[src/rtl/sar_sequencer.sv]
// -----------------------------------------------------------------------------
// sar_sequencer
//
// Successive-approximation controller for the multi-channel ADC front end.
// On an accepted start it converts every enabled channel in ascending order.
// For each channel it walks one bit at a time, MSB first, through a trial DAC
// code, and uses the shared comparator to decide whether to keep each bit.
//
// Ports
//   clk          system clock, rising edge
//   reset        asynchronous, active-high reset
//   start        single-cycle scan request, honoured only when idle
//   ch_mask      channel enables, latched when a start is accepted
//   abort        synchronous abort; drops the scan with no done pulse
//   comp         comparator output, 1 = input >= trial code (keep bit)
//   D            trial DAC code
//   bitctrl      one-hot bit under test, MSB first
//   ADCctrl      one-hot channel select, zero when idle
//   busy         high from the cycle after an accepted start until idle again
//   result       finished code, held until the next result
//   result_ch    channel index of result
//   result_valid one-cycle pulse per finished channel
//   done         one-cycle pulse at the end of a scan
//
// All outputs are registered and take the value that belongs to the state
// being entered, so each state's outputs are visible during that state.
// -----------------------------------------------------------------------------
module sar_sequencer #(
    parameter int NBITS  = 10,
    parameter int NCH    = 8,
    parameter int SETTLE = 2
) (
    input  logic                   clk,
    input  logic                   reset,
    input  logic                   start,
    input  logic [NCH-1:0]         ch_mask,
    input  logic                   abort,
    input  logic                   comp,
    output logic [NBITS-1:0]       D,
    output logic [NBITS-1:0]       bitctrl,
    output logic [NCH-1:0]         ADCctrl,
    output logic                   busy,
    output logic [NBITS-1:0]       result,
    output logic [$clog2(NCH)-1:0] result_ch,
    output logic                   result_valid,
    output logic                   done
);

    localparam int               CHW       = $clog2(NCH);
    localparam logic [NBITS-1:0] MSB       = {1'b1, {(NBITS-1){1'b0}}};
    localparam logic [3:0]       SETTLE_LD = 4'(SETTLE);

    typedef enum logic [2:0] {
        S_IDLE,
        S_SELECT,
        S_SETTLE,
        S_DECIDE,
        S_NEXTCH,
        S_DONE
    } state_t;

    state_t         state;
    logic [NCH-1:0] mask;
    logic [CHW-1:0] ch;
    logic [3:0]     cnt;

    // Lowest set channel at or above lo; MSB of the return value flags a hit.
    function automatic logic [CHW:0] find_ch(input logic [NCH-1:0] m, input int lo);
        logic [CHW:0] hit;
        hit = '0;
        for (int i = NCH - 1; i >= 0; i--) begin
            if (i >= lo && m[i]) begin
                hit = {1'b1, CHW'(i)};
            end
        end
        return hit;
    endfunction

    function automatic logic [NCH-1:0] ch_onehot(input logic [CHW-1:0] idx);
        logic [NCH-1:0] oh;
        oh      = '0;
        oh[idx] = 1'b1;
        return oh;
    endfunction

    logic [CHW:0]     first_hit;
    logic [CHW:0]     next_hit;
    logic [NBITS-1:0] kept;
    logic [NBITS-1:0] next_bit;

    assign first_hit = find_ch(ch_mask, 0);
    // Search strictly above the current channel: the scan never wraps.
    assign next_hit  = find_ch(mask, int'(ch) + 1);
    // Trial code after the decision: drop the bit under test if comp says so.
    assign kept      = comp ? D : (D & ~bitctrl);
    assign next_bit  = bitctrl >> 1;

    always_ff @(posedge clk or posedge reset) begin
        if (reset) begin
            state        <= S_IDLE;
            mask         <= '0;
            ch           <= '0;
            cnt          <= '0;
            D            <= '0;
            bitctrl      <= '0;
            ADCctrl      <= '0;
            busy         <= 1'b0;
            result       <= '0;
            result_ch    <= '0;
            result_valid <= 1'b0;
            done         <= 1'b0;
        end else begin
            result_valid <= 1'b0;
            done         <= 1'b0;

            if (abort) begin
                // Abort also wins over a start seen in the same idle cycle.
                state   <= S_IDLE;
                D       <= '0;
                bitctrl <= '0;
                ADCctrl <= '0;
                busy    <= 1'b0;
            end else begin
                case (state)
                    S_IDLE: begin
                        if (start) begin
                            busy <= 1'b1;
                            mask <= ch_mask;
                            if (first_hit[CHW]) begin
                                state   <= S_SELECT;
                                ch      <= first_hit[CHW-1:0];
                                ADCctrl <= ch_onehot(first_hit[CHW-1:0]);
                                D       <= MSB;
                                bitctrl <= MSB;
                                cnt     <= SETTLE_LD;
                            end else begin
                                state <= S_DONE;
                                done  <= 1'b1;
                            end
                        end
                    end

                    S_SELECT: begin
                        state <= S_SETTLE;
                    end

                    // cnt was loaded with SETTLE on entry, so this state lasts
                    // exactly SETTLE cycles.
                    S_SETTLE: begin
                        if (cnt == 4'd1) begin
                            state <= S_DECIDE;
                        end else begin
                            cnt <= cnt - 4'd1;
                        end
                    end

                    S_DECIDE: begin
                        if (bitctrl[0]) begin
                            state        <= S_NEXTCH;
                            result       <= kept;
                            result_ch    <= ch;
                            result_valid <= 1'b1;
                            bitctrl      <= '0;
                            D            <= '0;
                        end else begin
                            state   <= S_SETTLE;
                            bitctrl <= next_bit;
                            D       <= kept | next_bit;
                            cnt     <= SETTLE_LD;
                        end
                    end

                    S_NEXTCH: begin
                        if (next_hit[CHW]) begin
                            state   <= S_SELECT;
                            ch      <= next_hit[CHW-1:0];
                            ADCctrl <= ch_onehot(next_hit[CHW-1:0]);
                            D       <= MSB;
                            bitctrl <= MSB;
                            cnt     <= SETTLE_LD;
                        end else begin
                            state   <= S_DONE;
                            ADCctrl <= '0;
                            done    <= 1'b1;
                        end
                    end

                    S_DONE: begin
                        state   <= S_IDLE;
                        ADCctrl <= '0;
                        busy    <= 1'b0;
                    end

                    default: begin
                        state <= S_IDLE;
                    end
                endcase
            end
        end
    end

    a_onehot_ctrl: assert property (@(posedge clk) disable iff (reset)
        $onehot0(bitctrl) && $onehot0(ADCctrl));

endmodule

[config.mk]
export PLATFORM = ihp-sg13g2
export DESIGN_NAME = sar_sequencer
export DESIGN_NICKNAME = d
export VERILOG_FILES = /design/src/rtl/sar_sequencer.sv
export SDC_FILE = /design/constraint.sdc
export NUM_CORES = 1
export LEC_CHECK = 0
export BUFFER_PORTS_ARGS = -buffer_cell sg13g2_buf_2
export CAP_MARGIN = 5
export CORE_MARGIN = 20
export CORE_UTILIZATION = 35
export CTS_CLUSTER_DIAMETER = 80
export DETAILED_ROUTE_END_ITERATION = 10
export GPL_ROUTABILITY_DRIVEN = 0
export PLACE_DENSITY = 0.57
export SYNTH_ARGS = -nofsm -noshare
export SYNTH_HDL_FRONTEND = slang
export SYNTH_SLANG_ARGS = --single-unit
[constraint.sdc]
create_clock -name clk -period 3.01 [get_ports clk]
set_input_delay 0.301 -clock clk [delete_from_list [all_inputs] [get_ports clk]]
set_output_delay 0.301 -clock clk [all_outputs]
set_load 0.02 [all_outputs]
After elaboration in Yosys (flattened, before gate mapping) --
Index checks and enable logic that the tools add are counted.
Word-level totals: output and inout bits 44, bits in registers 62, logic and storage cells 132, input port bits 13
Operators by class: equal/unequal tests 15, add/sub/neg operators 2, magnitude comparators 12, bitwise operators 4, reduce and logical (&&, ||, !) cells 24, mux-type cells 63
Operators with widths (count):
- $mux 4 | 21
- $mux 10 | 7
- $pmux 10 s3 | 2
- $mux 8 | 4
- $mux 3 | 9
- $pmux 8 s3 | 1
- $ge 3x4->1 const A | 4
- $pmux 4 s4 | 1
- $pmux 3 s5 | 1
- $ne 3x3->1 const B | 4
- $reduce_bool 4->1 | 3
- $mux 1 | 11
- $and 10x10->10 | 1
- $logic_and 1x1->1 | 10
- $ne 2x2->1 const B | 5
- $not 10->10 | 1
- $or 10x9->10 | 1
- $mux 9 | 1
- $reduce_and 3->1 | 3
- $ge 1x4->1 const A | 2
- $ge 2x4->1 const A | 2
- $lt 3x4->1 const B | 2
- $reduce_and 7->1 | 1
- $demux 1 s3 | 2
- other kinds (16) | 21

Logic depth before layout (Yosys ltp) --
Gate-level depths: netlist of run 1.
depth in word-level cells 18, depth in mapped cells 9, depth with buffers taken out 6

Worst setup path after synthesis of run 1 --
Ideal clock, no wire load.
path type input-to-reg, from in abort, to reg bitctrl[8], buffers on the path 3, setup time 0.117 ns, stages on the path 8, arrival 1.123 ns, setup slack 1.770 ns, required time 2.893 ns, cells stage by stage buf_2 > nor2_1 > and4_1 > a21o_1 > buf_8 > buf_8 > a22oi_1 > inv_1
Between the ends: longest elaborated chain between the ends 2, elaborated cells on any way between the ends 6, classes of those cells 3 x eq/ne; 1 x mux; 2 x reduce/logical
RTL lines:
- from (decl) | RTL line 37 | input logic abort,
- $ne 3x3->1 (no source line) or $reduce_bool 4->1 (tied branches)
- $reduce_and 4->1 (no source line)
- to (signal assigned) | RTL line 167 | bitctrl <= next_bit;
- to (decl) | RTL line 40 | output logic [NBITS-1:0] bitctrl,
Parallel ways exist; a longest one is shown, timed or not. A chain may end at the register's enable or synchronous reset.

Worst setup path in the final report of run 1 --
from reg state[2], to reg result[5]
Between the ends: longest elaborated chain between the ends 2
RTL lines:
- from (decl) | RTL line 62 | state_t state;
- from (signal assigned) | RTL line 100 | state <= S_IDLE;
- from (signal assigned) | RTL line 118 | state <= S_IDLE;
- from (signal assigned) | RTL line 130 | state <= S_SELECT;
- $eq 3x2->1 | RTL line 124 | case (state)
- $reduce_and 3->1 (no source line)
- to (signal assigned) | RTL line 160 | result <= kept;
- to (decl) | RTL line 43 | output logic [NBITS-1:0] result,
No other way between the ends.

==> impl_results.md, run 1 <==
* Fin crit period at 1.65 ns
* Clk pin slew, worst setup/hold paths at 0.03 ns
* Final net count at 432
* Hold Buf Count CTS at 0
* ANT nets after route at 0
* Fin crit share at 0.550
* # resized after CTS at 0
* Internal Pwr Total at 1640 µW
* GRT overflow at 0
* Library cells used by synthesis at 32
* Hold Path Origin: abort
* Max-fanout violation count at 1
* Share of cells above drive strength 1 at 0.195
* Post-synthesis sequential area ratio at 0.538
* Fraction of power consumed by sequential logic at 0.591
* Initial Util at 0.365
* Power per cell area at 311 mW/mm²
* Total of max-cap violations at 0
* Maximum vdd drop at 5990 µV
* IO buf count at 56
* Core area at 0.0152 mm²
* Worst Tran Pin Value at 0.472 ns
* CP max FO at 8
* FF-to-FF End: result[5]
* Flop-to-flop setup slack at 1.36 ns
* Finish-stage setup viols at 0
* Reg2Reg Depth at 7
* Area grow syn2layout at 17.0%
* Slew Limit Fails at 0
* Worst hold path type: in2reg
* Gr usage total at 0.0566
* Net Sw Power at 375 µW
* Worst rel slew slack at 0.812
* Critical path arrival at 1.85 ns
* Yosys warnings at 1
* DPL Wire Length at 8750 µm
* Final Power at 2020 µW
* Number of post-CTS setup repair buffers at 0
* Hold Fails Final Rpt at 0
* Ys flop type: dfrbpq_1
* Syn nets at 346
* Leakage dissipation at 0.578 µW
* WL final at 11300 µm
* Clock Skew at 0.00379 ns
* Die width at 166 µm
* Root Driver: buf_4
* CTS tree: built
* RSZ-0062 raised after global routing: false
* Gate power share at 0.096
* Worst Setup Start Kind: flip-flop
* Placed cells at 400
* Max Freq at 604 MHz
* Pre-CTS setup slack at 1.38 ns
* I/O pin count at 57
* Global-route wire length before repair at 17900 µm
* Initial antenna violation count at 0
* Vias in the first global route at 2743
* WL/cell at 26.8 µm
* Register bit count reported by yosys at 61
* N_taps at 0
* Largest net degree at the start of global routing at 17
* Die area at 0.0275 mm²
* Initial DRT Pass Iterations at 4
* Total CTS buffers at 17
* Initial DRC Count at 136
* Mapped Avg Cell Area at 16.7 µm²
* Required @ worst endpoint at 3.21 ns
* H-tree lvl count at 4
* Die Y-Extent at 166 µm
* Violated checks: fanout limit
* Synth Instances at 333
* Final Non-Filler Cells at 420
* N_diodes at 0
* Setup TNS at 0 ns
* Clock sinks at 61
* Post-route setup slack at 1.36 ns
* Post-Syn Area at 0.00555 mm²
* CP endpoint kind: flip-flop
* Net Sw Frac at 0.186
* Status: finished, violations left
* Vias/cell at 6.38
* Clock Tree Buf Depth at 2
* WHS Endpoint: busy
* Utilization after layout at 0.427
* Skew-Pair Late Insertion Delay at 0.33 ns
* Clock power frac at 0.313
* Std cell rows at 32
* Worst reg2reg startpoint: state[2]
* DRC viols at 0
* WHS Path Cells at 2
* WS Path Type: reg2reg
* Routed vias at 2680
## area by class of cell
cell class	count	area (µm²)
Timing Repair Buffer	78	668
Sequential cell	61	2990
Inverter	36	198
Clock inverter	3	16.3
Multi-Input combinational cell	225	2240
Clock buffer	17	392
Fill cell	939	8710
## through the flow
stage	hold slack (ns)	cell area, µm²
2_1_floorplan	0.263	5550
3_3_place_gp	0.271	6090
3_5_place_dp	0.275	6090
4_1_cts	0.104	6500
5_1_grt	0.0909	6500
6_report	0.112	6500
## logic make-up (layout without fill, tap and decap cells)
logic type                Yosys count  after routing  synth area share
AOI/OAI and AO/OA                  95             95             0.172
xor gates and xnor gates            1              1           0.00261
buffers and inverters              47            134            0.0592
DFF                                61             61             0.538
muxes                              11             11            0.0363
and+or+nand+nor                   118            118             0.192
## power groups by stage
stage          logic, µW  registers (µW)  clock network (µW)
2_1_floorplan        142            1200                   0
3_3_place_gp         191            1210                   0
3_5_place_dp         193            1210                   0
4_1_cts              193            1190                 641
5_1_grt              216            1200                 679
6_report             194            1190                 632
## worst max-delay path, cell delays in order (launching register included)
cell      delay (ns)
dfrbpq_1        0.18
buf_1           0.15
nand2b_1        0.17
nor2_1          0.21
nand3_1         0.33
buf_1           0.21
buf_1           0.16
o21ai_1         0.11
## how the worst max path moves through the flow
stage / from / end / slack [ns] / cells past startpoint
4_1_cts: state[2] / result[5] / 1.37 / 7
3_5_place_dp: state[2] / result[5] / 1.38 / 7
5_1_grt: state[2] / result[5] / 1.22 / 7
2_1_floorplan: reset / ADCctrl[0] / 1.43 / 1
3_3_place_gp: state[2] / result[1] / 1.42 / 7
6_report: state[2] / result[5] / 1.36 / 7
## flip-flops by register name, summed over array words and instances (netlist names)
name,cells
mask,7
ADCctrl,8
result,10
busy,1
state,3
cnt,4
ch,3
done,1
result_valid,1
D,10
bitctrl,10
result_ch,3
## Yosys cell counts, types with 2 or more instances
cell,count,area [µm²]
dfrbpq_1,61,2990
or2_1,4,36.3
or4_1,2,29.0
a221oi_1,3,43.5
a21o_1,10,127
mux2_1,10,181
nor3_1,10,90.7
nand3_1,7,63.5
buf_2,6,54.4
and4_1,3,43.5
a21oi_1,18,163
nor4_2,2,43.5
nand2b_1,9,81.6
inv_1,35,191
nor4_1,5,54.4
nor2b_1,9,81.6
and2_1,2,18.1
buf_8,2,47.2
nor2_1,15,109
nand2_2,2,21.8
nor2_2,3,32.7
nand4_1,6,65.3
nand2_1,37,269
buf_1,2,14.5
a22oi_1,22,239
o21ai_1,42,381
## layout by cell type (no fill, tap or decap), drive strengths merged
| cell | count |
|---|---|
| and4 | 3 |
| nand3 | 7 |
| nor2b | 9 |
| nand3b | 1 |
| nor4 | 7 |
| a21oi | 18 |
| or4 | 2 |
| nor3 | 10 |
| dfrbpq | 61 |
| o21ai | 42 |
| nor2 | 18 |
| nand2b | 9 |
| buf | 95 |
| and2 | 2 |
| nand2 | 39 |
| mux2 | 11 |
| nand4 | 6 |
| or2 | 4 |
| a22oi | 22 |
| xor2 | 1 |
| a21o | 10 |
| inv | 39 |
| a221oi | 3 |
| or3 | 1 |
## layer usage
metal,track usage,vias to the layer above,wire length [µm]
Metal1,-,1389,-
Metal2,0.135,1250,5750
Metal3,0.0956,41,5390
Metal4,0,0,126
Metal5,0,-,0
Note: power is estimated with default switching activity, not from simulation.
==> run 2: changes to the inputs <==
ABC_AREA = 1   (was default)
PLACE_DENSITY = 0.59   (was 0.57)
clock period = 1.5 ns   (was 3.01 ns; I/O delays follow)
==> run 2 against run 1 <==
The flow still finishes with violations (fanout limit); sequential share of layout area shrank 1.5 points; sequential power grew 110%; maximum frequency grew 22%; critical path depth is 6 higher; global-route usage down 0.13 points; die area is 0.99% higher; wire length shrank 3.3%; non-clock buffer count grew 8; first-iteration DRC count decreased by 23%; critical endpoint is now D[1]; largest cell class unchanged; largest power group unchanged.
==> impl_results.md, run 2 <==
* Status: finished, violations left
* Violated checks: fanout limit
* Initial Util at 0.368
* Library cells used by synthesis at 29
* Largest net degree at the start of global routing at 17
* Critical path arrival at 1.56 ns
* Initial DRT Pass Iterations at 4
* GRT overflow at 0
* Vias/cell at 5.65
* Fin crit share at 0.902
* Total CTS buffers at 17
* Clock Tree Buf Depth at 2
* DPL Wire Length at 8550 µm
* Gate power share at 0.139
* Global-route wire length before repair at 17500 µm
* Net Sw Power at 957 µW
* Post-synth top area share at 0.531
* Worst rel slew slack at 0.904
* Synth Instances at 369
* Ys flop type: dfrbpq_1
* Syn nets at 382
* N_diodes at 0
* Flop-to-flop setup slack at 0.15 ns
* Initial DRC Count at 105
* Core area at 0.0153 mm²
* CP max FO at 6
* Max-fanout violation count at 1
* Die area at 0.0278 mm²
* I/O pin count at 57
* Clock Skew at 0.00433 ns
* Finish-stage setup viols at 0
* Clock sinks at 61
* Largest cells by area after synthesis: dfrbpq_1 (53%), nand2_1 (10%), o21ai_1 (6.8%), a21oi_1 (5.5%), inv_1 (5.2%)
* Worst Tran Pin Value at 0.240 ns
* Post-Syn Area at 0.00562 mm²
* Internal Pwr Total at 3490 µW
* Worst Setup Start Kind: flip-flop
* Register bit count reported by yosys at 61
* Hold Buf Count CTS at 0
* Maximum vdd drop at 11500 µV
* Initial antenna violation count at 0
* Power per cell area at 662 mW/mm²
* Die Y-Extent at 167 µm
* Max Freq at 739 MHz
* H-tree lvl count at 4
* Cell taking the most area after synthesis: dfrbpq_1
* Share of cells above drive strength 1 at 0.227
* CP endpoint kind: flip-flop
* Total of max-cap violations at 0
* Number of post-CTS setup repair buffers at 0
* Leakage dissipation at 0.563 µW
* WL final at 10900 µm
* WL/cell at 23.3 µm
* RSZ-0062 raised after global routing: false
* Worst hold slack at 0.0309 ns
* Net Sw Frac at 0.215
* Post-synthesis sequential area ratio at 0.531
* Clk pin slew, worst setup/hold paths at 0.03 ns
* Post-synth top cells: nand2_1 (78), dfrbpq_1 (61), inv_1 (54)
* Skew-Pair Late Insertion Delay at 0.33 ns
* Gr usage total at 0.0553
* Commonest non-fill, non-tap cell in the layout: nand2_1
* Clock power frac at 0.287
* DRC viols at 0
* Yosys warnings at 1
* Vias in the first global route at 2792
* IO buf count at 56
* Hold Fails Final Rpt at 0
* Mapped Avg Cell Area at 15.2 µm²
* Final net count at 479
* Area grow syn2layout at 19.4%
* Fin crit period at 1.35 ns
* N_taps at 0
* Std cell rows at 32
* CTS tree: built
* Routed vias at 2638
* Top-count cell post-synth: nand2_1
* Biggest regs: D: 10 flops, bitctrl: 10 flops, result: 10 flops
* WS Path Type: reg2reg
* # resized after CTS at 0
* ANT nets after route at 0
* Worst hold path type: in2reg
* Setup TNS at 0 ns
* Die width at 167 µm
* Required @ worst endpoint at 1.71 ns
* Root Driver: buf_4
* Commonest cells after routing, fill and taps aside: nand2_1 (78), dfrbpq_1 (61), inv_1 (57), buf_2 (57), o21ai_1 (42)
* Slew Limit Fails at 0
* Fraction of power consumed by sequential logic at 0.574
-- run 2: critical path, cell delays in order, from the launching register on --
cell and delay (ns):
dfrbpq_1 0.24, nand3_1 0.14, nand2_1 0.06, nand2_1 0.10
nor2_2 0.09, nand2_2 0.06, inv_2 0.05, nand2_2 0.06
nand3_1 0.06, buf_4 0.11, buf_2 0.10, buf_1 0.08
nand2_1 0.05, nand2_1 0.04
-- run 2: final timing paths --
path                                 start   endpoint  cells past startpoint
worst min register to register     mask[4]    mask[4]                      2
worst max-delay path                 ch[1]       D[1]                     13
max in group asynchronous            reset  result[1]                      4
worst min-delay path            ch_mask[2]    mask[2]                      3
worst max register to register       ch[1]       D[1]                     13
min in group asynchronous            reset    mask[1]                      2
-- run 2: area by class of cell --
type	count	area (µm²)
clock buffers	17	392
inverters	58	327
repair buffers	86	800
multi-input cells	242	2190
fillers	976	8550
clock inverters	3	16.3
flip-flops and latches	61	2990
-- run 2: logic make-up after synthesis --
kind of cell	after synthesis	share of synthesized area
XOR/XNOR	1	0.00258
AND/OR/NAND/NOR	148	0.216
buffers and inverters	66	0.0787
multiplexers	10	0.0323
flip-flops	61	0.531
AO/OA/AOI/OAI	83	0.139
-- run 2: per-stage QoR --
stage                     instances   util  instance area [µm²]  setup WS, ns  total power (µW)
final                           467  0.440                 6720         0.147              4450
after global routing            467  0.440                 6720       0.00607              4640
after CTS                       465  0.438                 6700         0.114              4480
after detailed placement        445  0.412                 6290         0.110              3190
after global placement          445  0.412                 6290         0.134              3180
after floorplan                 369      -                 5620        0.0717              2970
-- run 2: power by group through the flow --
| stage | Combinational [µW] | Clock (µW) | Sequential [µW] |
|---|---|---|---|
| after floorplan | 371 | 0 | 2600 |
| after global placement | 612 | 0 | 2570 |
| after detailed placement | 619 | 0 | 2580 |
| after CTS | 624 | 1300 | 2550 |
| after global routing | 705 | 1370 | 2570 |
| final | 620 | 1280 | 2550 |
-- run 2: metal layers --
metal / vias up / track usage / routed length, µm
Metal1: 1428 / - / -
Metal2: 1183 / 0.134 / 5670
Metal3: 27 / 0.0917 / 5080
Metal5: - / 0 / 0
Metal4: 0 / 0 / 139
==> run 3: changes to the inputs <==
CTS_BUF_LIST = sg13g2_buf_4   (was default)
==> run 3 against run 2 <==
The run still ends with fanout limit unresolved; wire length fell by 0.54%; count of clock-buffer cells in the layout did not move; flip-flop and latch count did not move; first-iteration DRC count fell by 0.95%; final area fell by 2.2%; die area did not move; maximum frequency fell by 0.61%; critical endpoint unchanged.
==> impl_results.md, run 3 (same netlist as run 2, synthesis figures left out) <==
* Skew-Pair Late Insertion Delay at 0.28 ns
* Clock Skew at 0.00834 ns
* IO buf count at 56
* Worst Tran Pin Value at 0.241 ns
* Max Freq at 735 MHz
* Net Sw Frac at 0.220
* Clk pin slew, worst setup/hold paths at 0.04 ns
* Hold Fails Final Rpt at 0
* Power per cell area at 604 mW/mm²
* # fillers at 980
* Metal3 wire length at 5070 µm
* ANT nets after route at 0
* Pre-CTS setup slack at 0.110 ns
* Finish-stage setup viols at 0
* Clock sinks at 61
* Final net count at 479
* N_diodes at 0
* Die Y-Extent at 167 µm
* WL final at 10800 µm
* Largest net degree at the start of global routing at 17
* Gate power share at 0.156
* CP max FO at 6
* Post-route setup slack at 0.139 ns
* Root Driver: buf_4
* Worst rel slew slack at 0.904
* # resized after CTS at 0
* Max-fanout violation count at 1
* Global-route wire length before repair at 17500 µm
* Number of post-CTS setup repair buffers at 0
* Required @ worst endpoint at 1.66 ns
* I/O pin count at 57
* WL/cell at 23.2 µm
* Maximum vdd drop at 10400 µV
* Total of max-cap violations at 0
* DRC viols at 0
* Critical path arrival at 1.52 ns
* Fin crit period at 1.36 ns
* Commonest non-fill, non-tap cell in the layout: nand2_1
* Violated checks: fanout limit
* Biggest regs: D: 10 flops, bitctrl: 10 flops, result: 10 flops
* Final Non-Filler Cells at 467
* Leakage dissipation at 0.568 µW
* Placed cells at 445
* Commonest cells after routing, fill and taps aside: nand2_1 (78), dfrbpq_1 (61), inv_1 (57), buf_2 (57), o21ai_1 (42)
* Core area at 0.0153 mm²
* Total CTS buffers at 17
* Fraction of power consumed by sequential logic at 0.642
* Net Sw Power at 873 µW
* Routed vias at 2646
* Std cell rows at 32
* Vias in the first global route at 2788
* Clock power frac at 0.202
* Worst Setup Start Kind: flip-flop
* Fin crit share at 0.907
* Die width at 167 µm
* Worst hold path type: in2reg
* Vias/cell at 5.67
* Setup TNS at 0 ns
* Slew Limit Fails at 0
* CP endpoint kind: flip-flop
* Die area at 0.0278 mm²
* Initial DRT Pass Iterations at 4
* N_taps at 0
* WS Path Type: reg2reg
* Status: finished, violations left
* DPL Wire Length at 8550 µm
* CTS tree: built
* GRT overflow at 0
* Area grow syn2layout at 16.8%
* WL Metal2 at 5550 µm
* Share of cells above drive strength 1 at 0.227
* WL Metal4 at 203 µm
* Initial Util at 0.368
* Worst hold slack at 0.0786 ns
* Clock Tree Buf Depth at 2
* Initial antenna violation count at 0
* H-tree lvl count at 4
* Gr usage total at 0.0553
* Initial DRC Count at 104
* Hold Buf Count CTS at 0
* Internal Pwr Total at 3100 µW
## run 3: worst paths after layout
path | startpoint | endpoint | slack [ns] | cells past startpoint
min | ch_mask[2] | mask[2] | 0.08 | 3
min reg2reg | mask[4] | mask[4] | 0.29 | 2
max reg2reg | ch[1] | D[1] | 0.14 | 13
max | ch[1] | D[1] | 0.14 | 13
min in group asynchronous | reset | mask[1] | 0.24 | 2
max in group asynchronous | reset | result[1] | 0.87 | 4
## run 3: critical path, stage by stage (launching register included)
cell and delay [ns]:
dfrbpq_1 0.25, nand3_1 0.14, nand2_1 0.06, nand2_1 0.09
nor2_2 0.09, nand2_2 0.07, inv_2 0.05, nand2_2 0.06
nand3_1 0.07, buf_4 0.11, buf_2 0.10, buf_1 0.08
nand2_1 0.05, nand2_1 0.03
## run 3: layout make-up
cell class                 count  area (µm²)  share of cell area
sequential                    61        2990               0.455
clock inverter                 3        16.3             0.00248
clock buffer                  17         247              0.0375
multi-input combinational    242        2190               0.334
timing repair buffer          86         800               0.122
inverter                      58         327              0.0497
## run 3: metal layers
layer   vias up  GRT usage  share of wire
Metal1     1434          -              -
Metal2     1181      0.132           0.51
Metal3       31     0.0931           0.47
Metal4        0          0          0.019
Metal5        -          0              0
## run 3: power groups by stage
stage	Clock, µW	Combinational, µW	Sequential [µW]
2_1_floorplan	0	371	2600
3_3_place_gp	0	612	2570
5_1_grt	896	704	2570
4_1_cts	829	624	2550
6_report	803	620	2550
3_5_place_dp	0	619	2580
## run 3: metrics by stage
stage	instance area, µm²	power (µW)	util
2_1_floorplan	5620	2970	-
3_3_place_gp	6290	3180	0.412
3_5_place_dp	6290	3190	0.412
4_1_cts	6550	4000	0.429
5_1_grt	6570	4170	0.430
6_report	6570	3970	0.430
